## src/rtl/mux_arb_pkg.sv

```systemverilog
// Shared types and helpers for the two-channel mux select arbiter.
package mux_arb_pkg;

  localparam int CH_NUM = 2;

  typedef enum logic [1:0] {
    IDLE   = 2'd0,
    SETTLE = 2'd1,
    VALID  = 2'd2,
    ACK    = 2'd3
  } arb_state_t;

  // Round-robin pick: a lone request wins outright; on a tie the channel not served last wins.
  function automatic logic rr_pick(input logic [CH_NUM-1:0] pend_eff, input logic lp);
    logic pick;
    case (pend_eff)
      2'b01:   pick = 1'b0;
      2'b10:   pick = 1'b1;
      2'b11:   pick = ~lp;
      default: pick = lp;
    endcase
    return pick;
  endfunction

endpackage

```

## src/rtl/mux_arb_timer.sv

```systemverilog
// Loadable down-counter with zero flag; times both the settle and the valid window.
module mux_arb_timer #(
  parameter int W = 2
) (
  input  logic         clk,
  input  logic         rst,
  input  logic         i_load,
  input  logic [W-1:0] i_load_val,
  input  logic         i_en,
  output logic         o_zero
);

  logic [W-1:0] r_cnt;

  always_ff @(posedge clk or posedge rst) begin
    if (rst) begin
      r_cnt <= '0;
    end else if (i_load) begin
      r_cnt <= i_load_val;
    end else if (i_en) begin
      r_cnt <= r_cnt - 1'b1;
    end
  end

  assign o_zero = (r_cnt == '0);

endmodule

```

## src/rtl/mux_sel_arbiter.sv

```systemverilog
// Round-robin arbiter driving the select of a 2:1 mux with settle/valid/ack sequencing.
// Optional drop counters are built when MUX_SEL_DROP_CNT_EN is defined.
module mux_sel_arbiter
  import mux_arb_pkg::*;
#(
  parameter int SETTLE_CYC = 2,
  parameter int HOLD_CYC   = 4
`ifdef MUX_SEL_DROP_CNT_EN
  , parameter int CNT_W    = 8
`endif
) (
  input  logic              clk,
  input  logic              rst,
  input  logic [CH_NUM-1:0] req,
  output logic              sel,
  output logic              busy,
  output logic              out_valid,
  output logic [CH_NUM-1:0] ack
`ifdef MUX_SEL_DROP_CNT_EN
  , output logic [CNT_W-1:0] drop_cnt0
  , output logic [CNT_W-1:0] drop_cnt1
`endif
);

  localparam int MAX_CYC = (SETTLE_CYC > HOLD_CYC) ? SETTLE_CYC : HOLD_CYC;
  localparam int TW      = (MAX_CYC > 1) ? $clog2(MAX_CYC) : 1;

  generate
    if (SETTLE_CYC < 1 || HOLD_CYC < 1) begin : g_param_err
      $error("mux_sel_arbiter: SETTLE_CYC and HOLD_CYC must both be >= 1");
    end
  endgenerate

  arb_state_t        r_state, w_state_next;
  logic              r_sel, w_sel_next;
  logic              r_lp, w_lp_next;
  logic              r_busy, r_out_valid;
  logic [CH_NUM-1:0] r_ack;
  logic [CH_NUM-1:0] r_pend, w_pend_eff, w_pend_next, w_clr;
  logic              w_tmr_load, w_tmr_en, w_tmr_zero;
  logic [TW-1:0]     w_tmr_load_val;

  assign w_pend_eff = r_pend | req;

  mux_arb_timer #(.W(TW)) u_timer (
    .clk        (clk),
    .rst        (rst),
    .i_load     (w_tmr_load),
    .i_load_val (w_tmr_load_val),
    .i_en       (w_tmr_en),
    .o_zero     (w_tmr_zero)
  );

  always_comb begin
    w_state_next   = r_state;
    w_sel_next     = r_sel;
    w_lp_next      = r_lp;
    w_clr          = '0;
    w_tmr_load     = 1'b0;
    w_tmr_load_val = '0;
    w_tmr_en       = 1'b0;
    case (r_state)
      IDLE: begin
        if (w_pend_eff != '0) begin
          w_sel_next     = rr_pick(w_pend_eff, r_lp);
          w_tmr_load     = 1'b1;
          w_tmr_load_val = TW'(SETTLE_CYC - 1);
          w_state_next   = SETTLE;
        end
      end
      SETTLE: begin
        if (w_tmr_zero) begin
          w_tmr_load     = 1'b1;
          w_tmr_load_val = TW'(HOLD_CYC - 1);
          w_state_next   = VALID;
        end else begin
          w_tmr_en = 1'b1;
        end
      end
      VALID: begin
        if (w_tmr_zero) begin
          w_state_next = ACK;
        end else begin
          w_tmr_en = 1'b1;
        end
      end
      ACK: begin
        w_clr        = r_sel ? 2'b10 : 2'b01;
        w_lp_next    = r_sel;
        w_state_next = IDLE;
      end
      default: w_state_next = IDLE;
    endcase
  end

  // A request arriving in the clearing cycle re-arms the flag, so set wins over clear.
  assign w_pend_next = (r_pend & ~w_clr) | req;

  always_ff @(posedge clk or posedge rst) begin
    if (rst) begin
      r_state     <= IDLE;
      r_sel       <= 1'b0;
      r_lp        <= 1'b1;
      r_busy      <= 1'b0;
      r_out_valid <= 1'b0;
      r_ack       <= '0;
      r_pend      <= '0;
    end else begin
      r_state     <= w_state_next;
      r_sel       <= w_sel_next;
      r_lp        <= w_lp_next;
      r_busy      <= (w_state_next != IDLE);
      r_out_valid <= (w_state_next == VALID);
      r_ack       <= (w_state_next == ACK) ? (w_sel_next ? 2'b10 : 2'b01) : 2'b00;
      r_pend      <= w_pend_next;
    end
  end

  assign sel       = r_sel;
  assign busy      = r_busy;
  assign out_valid = r_out_valid;
  assign ack       = r_ack;

`ifdef MUX_SEL_DROP_CNT_EN
  generate
    for (genvar gi = 0; gi < CH_NUM; gi++) begin : g_drop
      logic [CNT_W-1:0] r_cnt;
      always_ff @(posedge clk or posedge rst) begin
        if (rst) begin
          r_cnt <= '0;
        end else if (req[gi] && r_pend[gi] && !w_clr[gi] && (r_cnt != '1)) begin
          r_cnt <= r_cnt + 1'b1;
        end
      end
    end
  endgenerate

  assign drop_cnt0 = g_drop[0].r_cnt;
  assign drop_cnt1 = g_drop[1].r_cnt;
`endif

endmodule
```

## config.mk

```make
export PLATFORM = asap7
export DESIGN_NAME = mux_sel_arbiter
export DESIGN_NICKNAME = d
export VERILOG_FILES = /design/src/rtl/mux_arb_pkg.sv /design/src/rtl/mux_arb_timer.sv /design/src/rtl/mux_sel_arbiter.sv
export SDC_FILE = /design/constraint.sdc
export NUM_CORES = 1
export LEC_CHECK = 0
export BUFFER_PORTS_ARGS = -buffer_cell BUFx2_ASAP7_75t_R
export CORE_MARGIN = 1
export CORE_UTILIZATION = 35
export CORNER = BC
export CTS_BUF_LIST = BUFx8_ASAP7_75t_R
export DETAILED_ROUTE_END_ITERATION = 8
export GPL_ROUTABILITY_DRIVEN = 0
export SLEW_MARGIN = 20
export SYNTH_ARGS = -nofsm -noshare
export SYNTH_HDL_FRONTEND = slang
export SYNTH_SLANG_ARGS = --single-unit
```

## constraint.sdc

```tcl
# times in ps, capacitances in fF
create_clock -name clk -period 310 [get_ports clk]
set_clock_uncertainty 20 [all_clocks]
set_input_delay 15.5 -clock clk [delete_from_list [all_inputs] [get_ports clk]]
set_output_delay 15.5 -clock clk [all_outputs]
set_load 1 [all_outputs]
```

==> flow_summary.yaml <==
status:
  outcome: "finished clean"
detailed_routing:
  wl_um: 129
  routedLengthm2_um: 53
  drt_iter0_drc: 16
  wl_m4_um: 8
  first_pass_iters: 3
  wl_per_cell_um: 1.040
  wl_m3_um: 60
  via_per_inst: 4.653
  vias: 577
  ant_nets: 0
  route.detailed.drc: 0
sta:
  setup-violations-final: 0
  finalCriticalPeriod_ps: 168.3
  slew_violations: 0
  tightest_slew_ps: 74.21
  tns_ps: 0
  fin_crit_sh: 0.5428
  rsz0062_at_grt: "no"
  fmax_mhz: 5943
  hold_viol: 0
  relSlewSlack: 0.7681
finish:
  multi_input_area_um2: 3.412
  fillers: 133
  n_antenna_cell: 0
  finish.utilization: 0.4892
  seqCellArea_um2: 4.549
  syn2layout_area_growth_pct: 32.53
  drive_gt1_frac: 0.3750
  nNetsFinal: 93
  fin_cells: 124
  design_area_um2: 11.94
clocking:
  postCtsSetupBuffers: 0
  cts-resized-gates: 0
  hold_buffers: 8
  clock_path_buffers: 2
  tritoncts: "built"
  numCtsBuffers: 3
  h-tree-depth: 1
  clk-insertion-delay-late_ps: 32
  clockRootBuffer: "BUFx8"
  clock-sinks: 12
  clkTransAtPathRegs_ps: 9
placed_design:
  port_buffers: 8
  dpl_cell_area_um2: 10.66
  hpwl_um: 100.2
  dp_cells: 112
setup_path:
  critPathMaxFanout: 8
  critPathKind: "reg2reg"
  worst-path-buf-inv: 1
  cp_top_family: "flip-flops"
  path_cells: "INVx1 -> AND4x1 -> OA33x2"
  crit_path_top_delay_cell: "DFFASRHQNx1"
  crit_path_end_kind: "flop"
  cp.required_ps: 309
  worstPathArrival_ps: 168
  slowest_delay_ps: 65
  startpoint_type: "flop"
power_and_ir_drop:
  p_per_area_nw_per_um2: 24980
  leakagePower_uw: 0.005540
  ir_drop_uv: 7899
synth:
  seq_area_frac_synth: 0.5049
  synth_comb_area_leader: "simple AND/OR/NAND/NOR gates"
  yosys_warnings: 1
  synth_compound_area_frac: 0.1456
  yosysTopAreaCell: "DFFASRHQNx1"
  synthesis.area_um2: 9.010
  synth.ff_latch_count: 12
  yosysUniqueCellTypes: 24
  synthAdderAreaFrac: 0
  syn_avg_cell_area_um2: 0.1477
  synthCells: 61
  synth-simple-area-share: 0.2330
  synth.area.top_cells: "DFFASRHQNx1, AO21x1, AOI21x1, INVx1, AND4x1"
  synthXorXnorAreaFrac: 0
  synth_top_area_frac: 0.5049
floorplan:
  dieArea_um2: 50.03
  pin_count: 9
  rows: 18
  start_util: 0.3692
  core_area_um2: 24.41
  die_w_um: 7.073
  dieHeight_um: 7.073
global_route:
  grt_usage: 0.03785
  grt_pass1_wl_um: 233
  grt_max_degree: 13
  grt-ovfl-total: 0
  grt_pass1_vias: 540
job:
  maxCapViolations: 0
min_path:
  min_path_type: "in2async"
[kinds of logic after synthesis]
family	after synthesis
other	1
buffers and inverters	15
AND/OR/NAND/NOR	21
flip-flops	12
AO/OA/AOI/OAI	12
[worst paths after layout]
kind / cells past startpoint / slack, ps / from / end
setup / recovery: 3 / 142 / r_state[0]$_DFF_PP0_ / u_timer.r_cnt[1]$_DFFE_PP0P_
hold / removal: 4 / 3 / rst / busy$_DFF_PP0_
setup reg to reg: 3 / 142 / r_state[0]$_DFF_PP0_ / u_timer.r_cnt[1]$_DFFE_PP0P_
hold reg to reg: 1 / 21 / r_lp$_DFFE_PP1P_ / r_lp$_DFFE_PP1P_
max in group asynchronous: 4 / 233 / rst / r_lp$_DFFE_PP1P_
min in group clk: 6 / 7 / req[0] / sel$_DFF_PP0_
[report_power, final]
group / leakage, uW / switching, uW / total, uW / internal, uW
Clock: 0.000609 / 21.3 / 79.4 / 58.1
Combinational: 0.00354 / 48.0 / 103 / 54.8
Sequential: 0.00139 / 33.2 / 116 / 82.9
[layout by cell type, fill, tap and decap left out, types with 2 or more instances in the layout]
cell          n
INVx1         8
AND4x1        3
BUFx2        16
INVx2         2
DFFASRHQNx1  12
BUFx8         4
OAI21x1       2
AOI21x1       3
NOR2x1        3
OR2x2         2
NAND2x1       2
AND3x1        3
AO21x1        5
AND2x2        2
TIEHIx1      12
[through the flow]
| step | hold slack (ps) | setup slack (ps) | power (uW) |
|---|---|---|---|
| 4_1_cts | 3.146 | 142.4 | 300.1 |
| 3_5_place_dp | 9.311 | 143.2 | 218.2 |
| 6_report | 2.549 | 141.7 | 298.3 |
| 2_1_floorplan | -5.764 | 161.7 | 215.3 |
| 5_1_grt | 4.388 | 139.3 | 309.4 |
| 3_3_place_gp | 8.972 | 145.0 | 217.7 |
[synth_stat cells]
| master | number |
|---|---|
| BUFx3 | 2 |
| AND3x1 | 3 |
| INVx2 | 2 |
| OR2x2 | 2 |
| DFFASRHQNx1 | 12 |
| OR3x2 | 1 |
| INVx1 | 8 |
| TIEHIx1 | 1 |
| OR3x1 | 1 |
| INVx3 | 1 |
| AOI21x1 | 3 |
| NAND2x1 | 2 |
| AO21x1 | 5 |
| AND4x1 | 3 |
| OA33x2 | 1 |
| NOR2x1 | 3 |
| AND2x4 | 1 |
| OAI22x1 | 1 |
| OAI21x1 | 2 |
| NOR2x2 | 1 |
| AND4x2 | 1 |
| AND2x2 | 2 |
| BUFx6f | 2 |
| NAND2x2 | 1 |
[per-layer routing]
metal  share of wire  vias to the layer above  GRT usage
M5             0.054                        0    0.02645
M7                 0                        -          0
M1                 -                      237          -
M4             0.062                        7    0.01503
M3              0.47                       18    0.06888
M6                 0                        0          0
M2              0.41                      315    0.07798
[registers in the layout, indices dropped and copies added (netlist names)]
register,count
r_lp,1
u_timer.r_cnt,2
ack,2
out_valid,1
r_pend,2
sel,1
busy,1
r_state,2
[cell type report]
| type | count | area share |
|---|---|---|
| Inverter | 11 | 0.04518 |
| Timing Repair Buffer | 16 | 0.09768 |
| Multi-Input combinational cell | 33 | 0.2857 |
| Clock buffer | 4 | 0.05861 |
| Tie cell | 12 | 0.04396 |
| Sequential cell | 12 | 0.3810 |
| Tap cell | 36 | 0.08791 |
[worst reg2reg max path, stage delays in order (launching register included)]
cell	delay, ps
DFFASRHQNx1	65
INVx1	21
AND4x1	29
OA33x2	21
Power figures use the tool's default switching activity.
